This design was run with modified .lib files in place of the original ASAP7 PDK's. Gate delays, capacitances and power were changed (see the excerpt below), so these are not the results of the original ASAP7. The PDK's .lef, .gds and wire RC files are unchanged.

`config.mk`:
```
export PLATFORM = asap7
export DESIGN_NAME = fdre_delay_line
export DESIGN_NICKNAME = d
export VERILOG_FILES = /design/src/rtl/fdre_delay_line.sv
export SDC_FILE = /design/constraint.sdc
export NUM_CORES = 1
export LEC_CHECK = 0
export BUFFER_PORTS_ARGS = -buffer_cell BUFx4_ASAP7_75t_R
export CAP_MARGIN = 25
export CORE_ASPECT_RATIO = 1.2
export CORE_MARGIN = 1
export CORE_UTILIZATION = 50
export CORNER = WC
export CTS_CLUSTER_DIAMETER = 40
export DETAILED_ROUTE_END_ITERATION = 10
export PLACE_DENSITY = 0.72
export SLEW_MARGIN = 10
export SYNTH_ARGS = -nofsm -noshare
export SYNTH_HDL_FRONTEND = slang
export SYNTH_SLANG_ARGS = --single-unit
export WC_NLDM_LIB_FILES = /design/modified/asap7sc7p5t_AO_RVT_SS_nldm_211120.lib /design/modified/asap7sc7p5t_INVBUF_RVT_SS_nldm_220122.lib /design/modified/asap7sc7p5t_OA_RVT_SS_nldm_211120.lib /design/modified/asap7sc7p5t_SIMPLE_RVT_SS_nldm_211120.lib /design/modified/asap7sc7p5t_SEQ_RVT_SS_nldm_220123.lib
```
`constraint.sdc`:
```
# times in ps, capacitances in fF
create_clock -name C -period 320 [get_ports C]
set_input_delay 16 -clock C [delete_from_list [all_inputs] [get_ports C]]
set_output_delay 16 -clock C [all_outputs]
set_load 10 [all_outputs]
```
`src/rtl/fdre_delay_line.sv`:
```
// fdre_delay_line: WIDTH x DEPTH clock-enabled shift chain with sync reset to SRVAL, power-up INIT, dynamic tap and fill flag
module fdre_delay_line #(
  parameter int WIDTH = 8,
  parameter int DEPTH = 4,
  localparam int AW = (DEPTH > 1) ? $clog2(DEPTH) : 1,
  parameter logic [WIDTH*DEPTH-1:0] INIT = '0,
  parameter logic [WIDTH-1:0] SRVAL = '0,
  parameter logic IS_C_INVERTED = 1'b0,
  parameter logic [WIDTH-1:0] IS_D_INVERTED = '0,
  parameter logic IS_R_INVERTED = 1'b0
) (
  input  logic             C,
  input  logic             R,
  input  logic             CE,
  input  logic [WIDTH-1:0] D,
  input  logic [AW-1:0]    A,
  output logic [WIDTH-1:0] Q,
  output logic [WIDTH-1:0] Q_LAST,
  output logic             FILL
);
  localparam int CW = $clog2(DEPTH + 1);
  localparam logic [AW-1:0] LAST = AW'(DEPTH - 1);
  localparam logic [CW-1:0] FULL = CW'(DEPTH);
  logic clk, rst;
  logic [WIDTH*DEPTH-1:0] stage_q = INIT;
  logic [WIDTH*DEPTH-1:0] stage_d;
  logic [WIDTH*(DEPTH+1)-1:0] shift;
  logic [CW-1:0] cnt_q = '0;
  logic [CW-1:0] cnt_d;
  logic [AW-1:0] sel;
  assign clk = C ^ IS_C_INVERTED;
  assign rst = R ^ IS_R_INVERTED;
  always_comb begin
    shift = {stage_q, D ^ IS_D_INVERTED};
    stage_d = rst ? {DEPTH{SRVAL}} : CE ? shift[WIDTH*DEPTH-1:0] : stage_q;
    cnt_d = rst ? '0 : (CE && cnt_q != FULL) ? cnt_q + 1'b1 : cnt_q;
    sel = (A > LAST) ? LAST : A;
  end
  always_ff @(posedge clk) begin
    stage_q <= stage_d;
    cnt_q <= cnt_d;
  end
  assign Q = stage_q[sel*WIDTH +: WIDTH];
  assign Q_LAST = stage_q[WIDTH*DEPTH-1 -: WIDTH];
  assign FILL = (cnt_q == FULL);
endmodule

```
`asap7_excerpts/config.mk`:
```
# From asap7/config.mk (excerpt)
# A value set with ?= is a default, which the design's own settings replace.
export DONT_USE_CELLS          = *x1p*_ASAP7* *xp*_ASAP7*
export DONT_USE_CELLS          += SDF* ICG*
export PLACE_DENSITY ?= 0.60
export MIN_ROUTING_LAYER       ?= M2
export MIN_CLK_ROUTING_LAYER   ?= M4
export MAX_ROUTING_LAYER       ?= M7
```
`asap7_excerpts/tech.lef`:
```
# From asap7/lef/asap7_tech_1x_201209.lef (excerpt)
LAYER M2
  TYPE ROUTING ;
  DIRECTION HORIZONTAL ;
  WIDTH 0.018 ;
  PITCH 0.045 0.036 ;
END M2
LAYER M3
  TYPE ROUTING ;
  DIRECTION VERTICAL ;
  PITCH 0.036 ;
  WIDTH 0.018 ;
END M3
LAYER M4
  TYPE ROUTING ;
  DIRECTION HORIZONTAL ;
  PITCH 0.048 ;
  WIDTH 0.024 ;
END M4
LAYER M5
  TYPE ROUTING ;
  DIRECTION VERTICAL ;
  PITCH 0.048 ;
  WIDTH 0.024 ;
END M5
LAYER M6
  TYPE ROUTING ;
  DIRECTION HORIZONTAL ;
  PITCH 0.064 ;
  WIDTH 0.032 ;
END M6
LAYER M7
  TYPE ROUTING ;
  DIRECTION VERTICAL ;
  PITCH 0.064 ;
  WIDTH 0.032 ;
  TYPE ROUTING ;
  DIRECTION VERTICAL ;
END M7
# From asap7/lef/asap7sc7p5t_28_R_1x_220121a.lef (excerpt)
SITE asap7sc7p5t
  CLASS CORE ;
  SIZE 0.054 BY 0.270 ;
END asap7sc7p5t
```
`asap7_excerpts/setRC.tcl`:
```
# From asap7/setRC.tcl (excerpt)
# kohm/um and fF/um, for estimates until the routed wires are extracted.
set_layer_rc -layer M2 -resistance 4.62311E-02 -capacitance 1.84542E-01
set_layer_rc -layer M3 -resistance 3.63251E-02 -capacitance 1.53955E-01
set_layer_rc -layer M4 -resistance 2.03083E-02 -capacitance 1.89434E-01
set_layer_rc -layer M5 -resistance 1.93005E-02 -capacitance 1.71593E-01
set_layer_rc -layer M6 -resistance 1.18619E-02 -capacitance 1.76146E-01
set_layer_rc -layer M7 -resistance 1.25311E-02 -capacitance 1.47030E-01
set_wire_rc -signal -resistance 3.23151E-02 -capacitance 1.73323E-01
set_wire_rc -clock -resistance 5.13971E-02 -capacitance 1.44549E-01
```
`asap7_excerpts/modified/cells.lib`:
```
/* Modified .lib (not the original ASAP7 values) */
/* Excerpt of the modified library that the flow read. Cells: for some kinds of gate, the type with
   the most instances after synthesis (run 1). It also covers part of the worst setup path after
   layout (run 1). Delay tables are given for some arcs of that path, cut to the rows and columns
   near its slews and loads. Of an arc's conditions, only those that set its delay on the path are
   kept. Further tables are examples, with their first few index points only. Units and nominal
   conditions, the same in each file, are given once. Other cells, attributes and tables are
   omitted. */
/* /design/modified/asap7sc7p5t_AO_RVT_SS_nldm_211120.lib (modified) */
library (asap7sc7p5t_AO_RVT_SS_nldm_211120) {
  delay_model : table_lookup;
  capacitive_load_unit (1,ff);
  leakage_power_unit : "1pW";
  time_unit : "1ps";
  voltage_unit : "1V";
  nom_voltage : 0.63;
  lu_table_template (delay_template_7x7_x1) {
    variable_1 : input_net_transition;
    variable_2 : total_output_net_capacitance;
  }
  cell (AO21x1_ASAP7_75t_R) {
    area : 0.08748;
    leakage_power () {
      value : 2138.06;
    }
    pin (Y) {
      direction : output;
      function : "(A1 * A2) + (B)";
      timing () {
        related_pin : "B";
        timing_sense : positive_unate;
        timing_type : combinational;
        when : "(!A1 * A2)";
        cell_fall (delay_template_7x7_x1) {
          index_1 ("20, 40");
          index_2 ("0.72, 1.44, 2.88");
          values ( \
            "31.7596, 35.9758, 43.1955", \
            "36.0427, 40.261, 47.5038" \
          );
        }
      }
    }
    pin (A1) {
      direction : input;
      capacitance : 0.555666;
    }
    pin (A2) {
      direction : input;
      capacitance : 0.570512;
    }
    pin (B) {
      direction : input;
      capacitance : 0.571472;
    }
  }
}
/* /design/modified/asap7sc7p5t_INVBUF_RVT_SS_nldm_220122.lib (modified) */
library (asap7sc7p5t_INVBUF_RVT_SS_nldm_211120) {
  lu_table_template (delay_template_7x7_x1) {
    variable_1 : input_net_transition;
    variable_2 : total_output_net_capacitance;
  }
  cell (BUFx2_ASAP7_75t_R) {
    area : 0.0729;
    leakage_power () {
      value : 2376.23;
    }
    pin (Y) {
      direction : output;
      function : "A";
    }
    pin (A) {
      direction : input;
      capacitance : 0.64832;
    }
  }
  cell (BUFx6f_ASAP7_75t_R) {
    area : 0.1458;
    pin (Y) {
      direction : output;
      function : "A";
      timing () {
        related_pin : "A";
        timing_sense : positive_unate;
        timing_type : combinational;
        cell_fall (delay_template_7x7_x1) {
          index_1 ("20, 40, 80");
          index_2 ("2.88, 5.76, 11.52");
          values ( \
            "29.9605, 33.4802, 39.3516", \
            "37.1164, 40.66, 46.5007", \
            "47.6535, 51.4637, 57.6528" \
          );
        }
      }
    }
    pin (A) {
      direction : input;
      capacitance : 1.43263;
    }
  }
  cell (INVx1_ASAP7_75t_R) {
    area : 0.04374;
    leakage_power () {
      value : 756.659;
    }
    pin (Y) {
      direction : output;
      function : "!A";
      timing () {
        related_pin : "A";
        timing_sense : negative_unate;
        timing_type : combinational;
        cell_fall (delay_template_7x7_x1) {
          index_1 ("40, 80, 160");
          index_2 ("1.44, 2.88, 5.76");
          values ( \
            "31.2996, 42.4592, 61.0104", \
            "42.899, 58.557, 81.5875", \
            "58.3468, 79.9229, 112.614" \
          );
        }
      }
    }
    pin (A) {
      direction : input;
      capacitance : 0.775546;
    }
  }
}
/* /design/modified/asap7sc7p5t_OA_RVT_SS_nldm_211120.lib (modified) */
library (asap7sc7p5t_OA_RVT_SS_nldm_211120) {
  lu_table_template (delay_template_7x7_x1) {
    variable_1 : input_net_transition;
    variable_2 : total_output_net_capacitance;
  }
  power_lut_template (power_template_7x7_x1) {
    variable_1 : input_transition_time;
    variable_2 : total_output_net_capacitance;
  }
  cell (OA211x2_ASAP7_75t_R) {
    area : 0.11664;
    leakage_power () {
      value : 2199.83;
    }
    pin (Y) {
      direction : output;
      function : "(A1 * B * C) + (A2 * B * C)";
      timing () {
        related_pin : "A1";
        timing_sense : positive_unate;
        timing_type : combinational;
        cell_fall (delay_template_7x7_x1) {
          index_1 ("10, 20, 40");
          index_2 ("1.44, 2.88, 5.76");
          values ( \
            "65.454, 73.4507, 86.1634", \
            "68.4162, 76.404, 89.0297", \
            "74.5208, 82.5149, 95.2255" \
          );
        }
      }
      internal_power () {
        related_pin : "C";
        when : "(!A1 * A2 * B)";
        rise_power (power_template_7x7_x1) {
          index_1 ("5, 10");
          index_2 ("1.44, 2.88");
          values ( \
            "0.14132, 0.145023", \
            "0.140655, 0.14437" \
          );
        }
      }
    }
    pin (A1) {
      direction : input;
      capacitance : 0.416317;
    }
    pin (A2) {
      direction : input;
      capacitance : 0.442891;
    }
    pin (B) {
      direction : input;
      capacitance : 0.335747;
    }
    pin (C) {
      direction : input;
      capacitance : 0.345144;
    }
  }
}
/* /design/modified/asap7sc7p5t_SIMPLE_RVT_SS_nldm_211120.lib (modified) */
library (asap7sc7p5t_SIMPLE_RVT_SS_nldm_211120) {
  lu_table_template (delay_template_7x7_x1) {
    variable_1 : input_net_transition;
    variable_2 : total_output_net_capacitance;
  }
  power_lut_template (power_template_7x7_x1) {
    variable_1 : input_transition_time;
    variable_2 : total_output_net_capacitance;
  }
  cell (AND3x1_ASAP7_75t_R) {
    area : 0.08748;
    leakage_power () {
      value : 1357.02;
    }
    pin (Y) {
      direction : output;
      function : "(A * B * C)";
      timing () {
        related_pin : "A";
        timing_sense : positive_unate;
        timing_type : combinational;
        cell_rise (delay_template_7x7_x1) {
          index_1 ("5, 10");
          index_2 ("0.72, 1.44, 2.88");
          values ( \
            "28.1558, 33.2778, 42.1636", \
            "29.2186, 34.3104, 43.2216" \
          );
        }
      }
    }
    pin (A) {
      direction : input;
      capacitance : 0.499288;
    }
    pin (B) {
      direction : input;
      capacitance : 0.465131;
    }
    pin (C) {
      direction : input;
      capacitance : 0.464412;
    }
  }
  cell (NAND2x1_ASAP7_75t_R) {
    area : 0.08748;
    leakage_power () {
      value : 1407.46;
    }
    pin (Y) {
      direction : output;
      function : "(!A) + (!B)";
      timing () {
        related_pin : "A";
        timing_sense : negative_unate;
        timing_type : combinational;
        cell_rise (delay_template_7x7_x1) {
          index_1 ("5, 10");
          index_2 ("0.72, 1.44");
          values ( \
            "17.5116, 23.0643", \
            "19.4351, 25.0355" \
          );
        }
      }
      internal_power () {
        related_pin : "B";
        rise_power (power_template_7x7_x1) {
          index_1 ("5, 10, 20");
          index_2 ("0.72, 1.44");
          values ( \
            "0.170317, 0.175645", \
            "0.163323, 0.169993", \
            "0.157891, 0.161489" \
          );
        }
      }
    }
    pin (A) {
      direction : input;
      capacitance : 0.906401;
    }
    pin (B) {
      direction : input;
      capacitance : 0.905955;
    }
  }
  cell (NOR2x1_ASAP7_75t_R) {
    area : 0.08748;
    leakage_power () {
      value : 1000.87;
    }
    pin (Y) {
      direction : output;
      function : "(!A * !B)";
      timing () {
        related_pin : "A";
        timing_sense : negative_unate;
        timing_type : combinational;
        cell_rise (delay_template_7x7_x1) {
          index_1 ("5, 10");
          index_2 ("0.72, 1.44, 2.88");
          values ( \
            "19.3831, 25.8468, 38.633", \
            "21.6518, 28.1633, 41.0021" \
          );
        }
      }
    }
    pin (A) {
      direction : input;
      capacitance : 0.911999;
    }
    pin (B) {
      direction : input;
      capacitance : 0.926984;
    }
  }
  cell (OR3x1_ASAP7_75t_R) {
    area : 0.08748;
    leakage_power () {
      value : 1309.9;
    }
    pin (Y) {
      direction : output;
      function : "(A) + (B) + (C)";
      timing () {
        related_pin : "A";
        timing_sense : positive_unate;
        timing_type : combinational;
        cell_rise (delay_template_7x7_x1) {
          index_1 ("5, 10");
          index_2 ("0.72, 1.44, 2.88");
          values ( \
            "22.3309, 27.9881, 38.8286", \
            "24.3554, 30.0404, 40.9319" \
          );
        }
      }
    }
    pin (A) {
      direction : input;
      capacitance : 0.61508;
    }
    pin (B) {
      direction : input;
      capacitance : 0.572211;
    }
    pin (C) {
      direction : input;
      capacitance : 0.572795;
    }
  }
}
/* /design/modified/asap7sc7p5t_SEQ_RVT_SS_nldm_220123.lib (modified) */
library (asap7sc7p5t_SEQ_RVT_SS_nldm_220123) {
  lu_table_template (delay_template_7x7) {
    variable_1 : input_net_transition;
    variable_2 : total_output_net_capacitance;
  }
  power_lut_template (passive_power_template_7x1) {
    variable_1 : input_transition_time;
  }
  cell (DFFHQNx1_ASAP7_75t_R) {
    area : 0.2916;
    leakage_power () {
      value : 4848.29;
    }
    pin (QN) {
      direction : output;
      function : "IQN";
      timing () {
        related_pin : "CLK";
        timing_sense : non_unate;
        timing_type : rising_edge;
        cell_rise (delay_template_7x7) {
          index_1 ("20, 40, 80");
          index_2 ("0.72, 1.44, 2.88, 5.76");
          values ( \
            "78.8435, 86.9325, 100.197, 122.579", \
            "86.0503, 94.1386, 107.402, 129.781", \
            "97.0006, 105.12, 118.387, 140.768" \
          );
        }
      }
    }
    pin (CLK) {
      direction : input;
      capacitance : 0.393041;
      internal_power () {
        when : "(!D * !QN)";
        fall_power (passive_power_template_7x1) {
          index_1 ("5, 10");
          values ( \
            "0.383607, 0.381819" \
          );
        }
      }
    }
    pin (D) {
      direction : input;
      capacitance : 0.461759;
    }
    ff (IQN,IQNN) {
      clocked_on : "CLK";
      next_state : "!D";
    }
  }
}
```
# results with the modified .lib
Yosys cells after proc, flatten, opt, wreduce, memory -nomap -nowiden

Index checks and enable logic that the tools add are counted.

Register bits: 35
Input port bits: 13
Output and inout bits: 17

Add/sub/neg operators: 1
Eq/ne operators: 2
Shifts and indexed selects: 1
Reduce and logical (&&, ||, !) cells: 1

Operators by type and width:

| cell                                                           | count |
|---|---|
| 32-bit by 6-bit indexed part select with 8-bit output          | 1 |
| 3-bit by 1-bit adder with 3-bit output (second input constant) | 1 |
| 3-bit == test (second input constant)                          | 1 |
| 3-bit != test (second input constant)                          | 1 |
| 1-bit logical AND                                              | 1 |

Longest topological paths before layout

Gate-level depths: netlist (run 1).

Depth in word-level cells: 2
Depth in mapped cells: 6
Gate-level depth less buffers: 3

Worst setup path before layout (run 1)

Ideal clock, no wire load.

Kind: register -> output
Start: register stage_q[17]
End: output Q[1]
Arrival time: 258.6 ps
Setup slack: 45.4 ps
Stages on the path, launching flop included: 4
Path buffers: 0
Path through: DFFHQNx1 NAND2x1 OA211x2 AO21x1

Longest elaborated chain between the ends: 1

RTL lines:

| item                                                  | RTL line | source |
|---|---|---|
| start, declared                                       | 25       | `logic [WIDTH*DEPTH-1:0] stage_q = INIT;` |
| start signal, assigned                                | 40       | `stage_q <= stage_d;` |
| 32-bit by 6-bit indexed part select with 8-bit output | 43       | `assign Q = stage_q[sel*WIDTH +: WIDTH];` |
| end, declared                                         | 17       | `output logic [WIDTH-1:0] Q,` |

Every way passes these cells.

Worst setup path in the final report (run 1)

Start: register stage_q[6]
End: output Q[6]

The elaborated chain is that of the path after synthesis.

Cells and area after synthesis (run 1), for the excerpt's cell types

Instances and area:

| cell                         | count | total area (um2) |
|---|---|---|
| OA211x2                      | 41    | 4.782 |
| NAND2x1                      | 40    | 3.499 |
| DFFHQNx1                     | 35    | 10.206 |
| BUFx2                        | 35    | 2.552 |
| INVx1                        | 29    | 1.268 |
| AO21x1                       | 18    | 1.575 |
| NOR2x1                       | 10    | 0.875 |
| AND3x1                       | 2     | 0.175 |
| BUFx6f                       | 1     | 0.146 |
| OR3x1                        | 1     | 0.087 |
| types not in the excerpt (5) | 20    | 2.420 |
| total                        | 232   | 27.585 |

Worst setup path after layout (run 1), arc by arc

Loads are pin plus wire capacitance. Wire resistance can move a delay away from a plain table lookup.

Kind: register -> output
Launch clock arrival: 82.5 ps

Arcs:

| cell     | timing arc | transitions  | wire delay to the input (ps) | input slew (ps) | fanout | load (fF) | arc delay (ps) |
|---|---|---|---|---|---|---|---|
| DFFHQNx1 | CLK -> QN  | rise -> rise | 0.0                          | 49.1            | 2      | 1.58      | 97.9 |
| INVx1    | A -> Y     | rise -> fall | 0.1                          | 43.3            | 2      | 1.56      | 33.1 |
| OA211x2  | A1 -> Y    | fall -> fall | 0.2                          | 35.0            | 1      | 0.67      | 68.7 |
| AO21x1   | B -> Y     | fall -> fall | 0.1                          | 26.9            | 1      | 1.52      | 37.8 |
| BUFx6f   | A -> Y     | fall -> fall | 0.1                          | 21.4            | 1      | 10.11     | 37.9 |

Arrival time: 359.4 ps
Data required time: 304.0 ps
Setup slack: -55.4 ps

# results with the modified .lib
==> results of run 1 <==
[per-layer routing]
metal | share of wire, % | vias up | wire [um] | GRT usage (%)
M7 | 0 | - | 0 | 0
M6 | 0 | 0 | 0 | 0
M5 | 3.5 | 0 | 13 | 1.82
M4 | 8.5 | 17 | 32 | 2.42
M3 | 46 | 62 | 174 | 10.9
M2 | 41 | 922 | 156 | 12.0
M1 | - | 745 | - | -
[final cells by class]
class	instances	area (um2)	share of cell area, %
multi-input combinational	114	11.2	36.5
clock buffer	6	0.481	1.56
clock inverter	2	0.102	0.332
inverter	30	1.46	4.74
tap	58	1.69	5.50
timing repair buffer	59	5.60	18.2
sequential	35	10.2	33.2
[power by group through the flow]
stage               registers, mW  clock network (mW)  logic (mW)
floorplan                   0.101                   0      0.0557
global placement            0.101                   0      0.0586
detailed placement          0.101                   0      0.0589
CTS                        0.0971              0.0507      0.0643
global route               0.0975              0.0534      0.0674
finish                     0.0971              0.0497      0.0646
[cell usage after synthesis]
| library cell | number |
|---|---|
| AND3x1 | 2 |
| AO21x1 | 18 |
| BUFx6f | 1 |
| BUFx12f | 3 |
| INVx11 | 1 |
| NOR2x1 | 10 |
| OA21x2 | 1 |
| DFFHQNx1 | 35 |
| BUFx2 | 35 |
| OR3x1 | 1 |
| INVx1 | 29 |
| OA211x2 | 41 |
| AND5x1 | 1 |
| NAND2x1 | 40 |
| BUFx3 | 14 |
[kinds of logic (layout without fill, tap and decap cells)]
kind of cell	Yosys count	count (layout)	share of synthesized area, %
buf+inv	83	97	22.4
compound gates	60	60	23.4
flops	35	35	37.0
simple gates	54	54	17.2
[sequential cells by signal, summed over array words and instances, names as in the netlist]
register,flops
cnt_q,3
stage_q,32
[tightest hold or removal path, stage by stage]
cell,delay (ps)
BUFx2,20
BUFx4,34
NOR2x1,18
AO21x1,27
[path summary, 6_finish.rpt]
kind	startpoint	end	slack, ps	depth (start not counted)
setup reg to reg	cnt_q[1]	cnt_q[0]	49	3
setup / recovery	stage_q[6]	Q[6]	-55	4
hold / removal	R	cnt_q[2]	3	4
hold reg to reg	cnt_q[1]	cnt_q[1]	145	3
[timing repair]
| item | CTS | global route |
|---|---|---|
| endpoints found under the hold margin | 5 | 4 |
| pin swaps | 6 | 0 |
| setup buffers | 10 | 0 |
| gates cloned | 0 | 0 |
| endpoints found under the setup margin | 9 | 9 |
| resized for setup | 24 | 1 |
| hold buffers | 5 | 4 |
[through the flow]
step	power [mW]	hold slack, ps	worst slack, ps	TNS, ps	util (%)
6_report	0.211	3.31	-55.4	-412	58.2
5_1_grt	0.218	0.815	-67.5	-526	58.2
4_1_cts	0.212	0.138	-54.9	-428	57.6
3_5_place_dp	0.160	75.2	18.8	0	53.8
3_3_place_gp	0.159	74.5	19.1	0	53.8
2_1_floorplan	0.157	35.5	45.4	0	-
==> flow_summary.json, run 1 <==
{
  "drt-wirelength-per-cell_um": 1.24,
  "power.density_nw_per_um2": 6870,
  "total_leakage_power_nw": 465,
  "cts_tree": "done",
  "path_max_fanout": 2,
  "combPwrFrac_pct": 30.6,
  "clock_tree.htree_level_count": 2,
  "synth-seq-cells": 35,
  "routability_driven_placement_congestion_ratio": 0.484,
  "numClockSinks": 35,
  "timing.final.crit_share_pct": 117,
  "max-vdd-ir-drop_v": 0.00153,
  "cp.required_ps": 304,
  "crit_buf_inv": 2,
  "setup-violations-final": 8,
  "clock.fmax_mhz": 2660,
  "yosys.cell_types.count": 15,
  "finalHoldViolCount": 0,
  "cts-buffers-inserted": 5,
  "internal-power_mw": 0.141,
  "detail_route.drc_violations": 0,
  "switching_share_pct": 33.3,
  "unrepaired_setup_endpoints_after_global_routing": "yes",
  "grt_pass1_wl_um": 633,
  "viasPerCell": 5.74,
  "clkTransAtPathRegs_ps": 49,
  "synth_to_layout_area_growth_pct": 11.5,
  "num-fill-cells": 298,
  "layout_setup_ws_ps": -55.4,
  "totalWireLength_um": 376,
  "stdcell_count": 304,
  "route.vias.total": 1746,
  "design.die.area_um2": 89.0,
  "fin_worst_skew_ps": 7.30,
  "grt_max_degree": 36,
  "ys_seq_area_share_pct": 37.0,
  "yosys.area.top_type": "DFFHQNx1",
  "port_buffer_count": 29,
  "syn_nets": 245,
  "first_global_vias": 1605,
  "initial_core_util_pct": 52.2,
  "synthesis.instances": 232,
  "placed_area_um2": 28.4,
  "dp.cells": 277,
  "fp.dieH_um": 10.1,
  "critical_path_class": "flip-flop to output port",
  "clk_root_buffer_cell": "BUFx2",
  "first_pass_iters": 3,
  "transition_time_of_the_tightest_slew_check_pin_ps": 111,
  "placementRows": 29,
  "worst_path_dominant_cell_family": "compound AO/OA/AOI/OAI gates",
  "hold_path.class": "input port to flip-flop",
  "clk_latency_ps": 82,
  "drt.antenna.violating_nets": 0,
  "synth_area_um2": 27.6,
  "global_route.usage.total_pct": 5.56,
  "placeableCoreArea_um2": 52.9,
  "worstSetupEndpointType": "output port",
  "dp_hpwl_um": 270,
  "critPathLaunchType": "flip-flop",
  "crit_slowest_cell": "DFFHQNx1",
  "run_status": "finished with violations",
  "netSwitchingPower_mw": 0.0703,
  "post_route_cells_drive_above_1_share_pct": 44.3,
  "most-common-layout-cells": "41 x OA211x2, 40 x NAND2x1, 35 x DFFHQNx1",
  "synth.top_cells.by_area": "DFFHQNx1 37%, OA211x2 17%, NAND2x1 13%",
  "synth_warnings": 1,
  "drt_iter0_markers": 57,
  "path_cells": "INVx1, OA211x2, AO21x1, BUFx6f",
  "ioPinCount": 30,
  "finish.instance_area_um2": 30.7,
  "mostFrequentLayoutCell": "OA211x2",
  "synthDominantCellAreaShare_pct": 37.0,
  "max_cap_viol_count": 0,
  "slew_headroom_pct": 65.5,
  "overflow": 0,
  "slowest_delay_ps": 98,
  "failing_checks": "setup timing",
  "syn_area_per_cell_um2": 0.119,
  "antennaDiodeCount": 0,
  "timing.critical_path.arrival_ps": 359,
  "power.sequential.fraction_pct": 45.9,
  "period_minus_slack_ps": 375,
  "slew_viol_final": 0,
  "die_x_extent_um": 8.78,
  "share_clk_of_total_power_pct": 23.5,
  "finish.net_count": 258,
  "cts_max_path_buffers": 2
}
No activity file was read; power rests on OpenSTA's default activity.
==> run 2, diff against run 1 <==
--- a/config.mk
+++ b/config.mk
@@ -7,13 +7,15 @@
 export LEC_CHECK = 0
 export BUFFER_PORTS_ARGS = -buffer_cell BUFx4_ASAP7_75t_R
 export CAP_MARGIN = 25
+export CELL_PAD_IN_SITES_DETAIL_PLACEMENT = 0
+export CELL_PAD_IN_SITES_GLOBAL_PLACEMENT = 1
 export CORE_ASPECT_RATIO = 1.2
 export CORE_MARGIN = 1
-export CORE_UTILIZATION = 50
+export CORE_UTILIZATION = 44
 export CORNER = WC
 export CTS_CLUSTER_DIAMETER = 40
 export DETAILED_ROUTE_END_ITERATION = 10
-export PLACE_DENSITY = 0.72
+export PLACE_DENSITY_LB_ADDON = 0.1
 export SLEW_MARGIN = 10
 export SYNTH_ARGS = -nofsm -noshare
 export SYNTH_HDL_FRONTEND = slang
# results with the modified .lib
==> flow_summary.json, run 2 (synthesis results as in run 1) <==
{
  "cp.required_ps": 304,
  "unrepaired_setup_endpoints_after_global_routing": "yes",
  "slew_viol_final": 0,
  "period_minus_slack_ps": 375,
  "critical_path.reg2reg.endpoint": "cnt_q[0]",
  "overflow": 0,
  "clock_tree.htree_level_count": 2,
  "max_cap_viol_count": 0,
  "final_tns_setup_ps": -402,
  "viasPerCell": 5.76,
  "timing.critical_path.arrival_ps": 359,
  "placed_area_um2": 28.5,
  "largest_register_ff_count": 32,
  "clk_latency_ps": 82,
  "die_x_extent_um": 9.23,
  "cp_num_cells": 4,
  "path_max_fanout": 2,
  "dp_hpwl_um": 306,
  "design.die.area_um2": 98.5,
  "mostFrequentLayoutCell": "OA211x2",
  "finish.instance_area_um2": 30.8,
  "failing_checks": "setup timing",
  "fin_worst_skew_ps": 7.30,
  "post_route_cells_drive_above_1_share_pct": 43.9,
  "slowest_delay_ps": 100,
  "cts_max_path_buffers": 2,
  "total_leakage_power_nw": 464,
  "max-vdd-ir-drop_v": 0.00129,
  "route.vias.total": 1775,
  "crit_buf_inv": 1,
  "routability_driven_placement_congestion_ratio": 0.524,
  "timing.final.crit_share_pct": 117,
  "finalHoldViolCount": 0,
  "register_with_the_highest_flop_count": "stage_q",
  "cts_tree": "done",
  "most-common-layout-cells": "41 x OA211x2, 40 x NAND2x1, 35 x DFFHQNx1",
  "transition_time_of_the_tightest_slew_check_pin_ps": 118,
  "worstSetupEndpoint": "Q[4]",
  "clk_root_buffer_cell": "BUFx2",
  "finish.net_count": 258,
  "reg_top3": "stage_q: 32 flops, cnt_q: 3 flops",
  "crit_path_start": "stage_q[20]",
  "antennaDiodeCount": 0,
  "fp.dieH_um": 10.7,
  "first_pass_iters": 4,
  "drt-wirelength-per-cell_um": 1.43,
  "worstSetupEndpointType": "output port",
  "critical_path_class": "flip-flop to output port",
  "cts-buffers-inserted": 5,
  "num-fill-cells": 324,
  "wl_m3_um": 210,
  "hold_path.class": "input port to flip-flop",
  "initial_core_util_pct": 45.9,
  "port_buffer_count": 29,
  "worst-r2r-cell-count": 3,
  "power.density_nw_per_um2": 6770,
  "setup-violations-final": 8,
  "ioPinCount": 30,
  "placeableCoreArea_um2": 60.1,
  "grt_pass1_wl_um": 749,
  "global_route.usage.total_pct": 5.94,
  "placementRows": 31,
  "crit_slowest_cell": "DFFHQNx1",
  "path_cells": "NAND2x1, OA211x2, AO21x1, BUFx6f",
  "rr_startpoint": "cnt_q[1]",
  "drt.antenna.violating_nets": 0,
  "total_m4_wirelength_after_detailed_routing_um": 33,
  "clock.fmax_mhz": 2670,
  "synth_to_layout_area_growth_pct": 11.7,
  "worst_path_dominant_cell_family": "compound AO/OA/AOI/OAI gates",
  "numClockSinks": 35,
  "utilization_pct": 51.2,
  "drt_iter0_markers": 37,
  "grt_max_degree": 34,
  "power_mw": 0.209,
  "wirelength_m2_um": 178,
  "clkTransAtPathRegs_ps": 48,
  "worst-r2r-setup-slack_ps": 44,
  "run_status": "finished with violations",
  "first_global_vias": 1716,
  "slew_headroom_pct": 63.2,
  "totalWireLength_um": 439,
  "detail_route.drc_violations": 0,
  "critPathLaunchType": "flip-flop",
  "layout_setup_ws_ps": -54.9
}
## run 2: changes by cell type in the layout (fill, tap and decap cells not counted)
cell	delta
BUFx4f	-1
BUFx2	+1
INVx2	-1
INVx1	+1
## run 2: worst reg2reg max path, stage by stage, from the launching register on
cell and delay, ps:
DFFHQNx1 104, INVx1 44, OA211x2 62, OA21x2 43
## run 2: area by class of cell
class,count,area (um2),area share (%)
multi-input cells,114,11.2,36.4
flip-flops and latches,35,10.2,33.1
repair buffers,59,5.60,18.2
well taps,62,1.81,5.87
inverters,30,1.46,4.73
clock buffers,6,0.437,1.42
clock inverters,2,0.0875,0.284
## run 2: how the worst min path moves through the flow
stage,from,end,slack (ps),cells after the start
2_1_floorplan,R,cnt_q[2],36,2
5_1_grt,R,cnt_q[2],3,4
3_5_place_dp,R,cnt_q[2],77,3
3_3_place_gp,R,cnt_q[2],74,3
6_report,R,cnt_q[2],7,4
4_1_cts,D[7],stage_q[7],1,2
## run 2: where the power goes
part	total (mW)	switching (mW)	internal (mW)
Sequential	0.0972	0.00489	0.0921
Clock	0.0463	0.0307	0.0156
Combinational	0.0651	0.0342	0.0306
Total	0.209	0.0698	0.138
## run 2: layer usage
layer  vias to the layer above  track usage [%]  share of wire (%)
M3                          83             11.5                 48
M1                         745                -                  -
M5                           0             2.46                3.9
M7                           -                0                  0
M6                           0                0                  0
M4                          19             2.29                7.5
M2                         928             12.8                 41
## run 2: timing repair
item,4_1_cts,5_1_grt
hold endpoints to repair,6,4
gates cloned,0,0
gates resized for setup,24,1
hold buffers,5,4
setup buffers,10,0
setup endpoints to repair,9,9
pin swaps,8,0
## run 2: per-stage QoR
stage | setup WS, ps | hold slack (ps) | cells
2_1_floorplan | 45.4 | 35.5 | 232
3_3_place_gp | 18.9 | 74.3 | 281
3_5_place_dp | 13.2 | 77.5 | 281
4_1_cts | -58.2 | 1.14 | 304
5_1_grt | -71.4 | 3.22 | 308
6_report | -54.9 | 7.36 | 308
==> run 3, diff against run 2 <==
--- a/config.mk
+++ b/config.mk
@@ -11,7 +11,7 @@
 export CELL_PAD_IN_SITES_GLOBAL_PLACEMENT = 1
 export CORE_ASPECT_RATIO = 1.2
 export CORE_MARGIN = 1
-export CORE_UTILIZATION = 44
+export CORE_UTILIZATION = 35
 export CORNER = WC
 export CTS_CLUSTER_DIAMETER = 40
 export DETAILED_ROUTE_END_ITERATION = 10
# results with the modified .lib
==> flow_summary.json, run 3 (synthesis results as in run 1) <==
{
  "layout_setup_ws_ps": -53.4,
  "clkTransAtPathRegs_ps": 48,
  "register_with_the_highest_flop_count": "stage_q",
  "clk_root_buffer_cell": "BUFx2",
  "viasPerCell": 5.57,
  "critPathLaunchType": "flip-flop",
  "finish.net_count": 259,
  "slew_viol_final": 0,
  "finish.instance_area_um2": 31.2,
  "most-common-layout-cells": "41 x OA211x2, 40 x NAND2x1, 35 x DFFHQNx1",
  "drt_iter0_markers": 83,
  "largest_register_ff_count": 32,
  "overflow": 0,
  "transition_time_of_the_tightest_slew_check_pin_ps": 113,
  "slew_headroom_pct": 64.7,
  "antennaDiodeCount": 0,
  "max_cap_viol_count": 0,
  "detail_route.drc_violations": 0,
  "routability_driven_placement_congestion_ratio": 0.498,
  "total_leakage_power_nw": 470,
  "drt.antenna.violating_nets": 0,
  "route.vias.total": 1759,
  "synth_to_layout_area_growth_pct": 13.0,
  "die_x_extent_um": 10.1,
  "grt_max_degree": 36,
  "post_route_cells_drive_above_1_share_pct": 44.3,
  "path_max_fanout": 2,
  "timing.final.crit_share_pct": 117,
  "max-vdd-ir-drop_v": 0.00125,
  "timing.critical_path.arrival_ps": 357,
  "placed_area_um2": 28.8,
  "cts_max_path_buffers": 2,
  "cts-buffers-inserted": 5,
  "hold_path.class": "input port to flip-flop",
  "setup-violations-final": 8,
  "clock.fmax_mhz": 2680,
  "utilization_pct": 41.0,
  "fp.dieH_um": 11.7,
  "power.density_nw_per_um2": 6730,
  "port_buffer_count": 29,
  "mostFrequentLayoutCell": "OA211x2",
  "totalWireLength_um": 443,
  "first_global_vias": 1635,
  "fin_worst_skew_ps": 8.18,
  "dp_hpwl_um": 307,
  "design.die.area_um2": 118,
  "reg_top3": "stage_q: 32 flops, cnt_q: 3 flops",
  "power_mw": 0.210,
  "period_minus_slack_ps": 373,
  "cts_tree": "done",
  "initial_core_util_pct": 36.3,
  "finalHoldViolCount": 0,
  "grt_pass1_wl_um": 731,
  "clock_tree.htree_level_count": 2,
  "cp.required_ps": 304,
  "critical_path_class": "flip-flop to output port",
  "ioPinCount": 30,
  "run_status": "finished with violations",
  "drt-wirelength-per-cell_um": 1.40,
  "final_tns_setup_ps": -407,
  "worstSetupEndpointType": "output port",
  "placeableCoreArea_um2": 76.0,
  "placementRows": 35,
  "post-place-ws_ps": 15.5,
  "clk_latency_ps": 82,
  "unrepaired_setup_endpoints_after_global_routing": "yes",
  "first_pass_iters": 2,
  "numClockSinks": 35,
  "global_route.usage.total_pct": 4.91,
  "failing_checks": "setup timing"
}
==> run 3: cell count changes in the layout (fill, tap and decap cells not counted) <==
cell / before / now
INVx1: 31 / 30
BUFx5: 0 / 1
BUFx3: 1 / 0
BUFx6f: 9 / 10
==> run 3: per-stage QoR <==
stage | hold WS [ps] | std cells
3_3_place_gp | 74.6 | 289
2_1_floorplan | 35.5 | 232
4_1_cts | 0.149 | 311
6_report | 26.9 | 316
3_5_place_dp | 75.1 | 289
5_1_grt | 21.3 | 316
==> run 3: power breakdown <==
group | switching [mW] | internal, mW | total (mW)
Clock | 0.0304 | 0.0170 | 0.0474
Sequential | 0.00492 | 0.0921 | 0.0972
Combinational | 0.0340 | 0.0307 | 0.0650
==> run 3: metal layers <==
layer / routed length [um] / part of all wire, % / global-route usage [%] / vias up
M4: 34 / 7.7 / 2.28 / 20
M6: 0 / 0 / 0 / 0
M2: 186 / 42 / 10.9 / 928
M5: 16 / 3.6 / 1.96 / 0
M1: - / - / - / 746
M3: 205 / 46 / 9.04 / 65
M7: 0 / 0 / 0 / -
==> run 3: what timing repair did <==
| action | in CTS | in global routing |
|---|---|---|
| endpoints found under the hold margin | 8 | 2 |
| endpoints found under the setup margin | 9 | 9 |
| pin swaps | 4 | 0 |
| setup buffers | 7 | 3 |
| resized for setup | 25 | 2 |
| hold buffers | 8 | 2 |
==> run 3: worst max-delay path, stage by stage, from the launching register on <==
cell and delay [ps]:
DFFHQNx1 101, NAND2x1 19, OA211x2 77, AO21x1 38, BUFx6f 38
==> run 3: worst paths after layout <==
kind,startpoint,cells after the start,endpoint,slack [ps]
worst max-delay path,stage_q[23],4,Q[7],-53
worst max register to register,cnt_q[1],3,cnt_q[0],44
worst min-delay path,R,5,cnt_q[2],27
worst min register to register,cnt_q[0],3,cnt_q[1],143
==> run 3: layout make-up <==
| class | count | area [um2] |
|---|---|---|
| Fill cell | 399 | 44.9 |
| Multi-Input combinational cell | 114 | 11.2 |
| Sequential cell | 35 | 10.2 |
| Timing Repair Buffer | 60 | 5.73 |
| Tap cell | 70 | 2.04 |
| Inverter | 30 | 1.46 |
| Clock buffer | 6 | 0.481 |
| Clock inverter | 1 | 0.0437 |
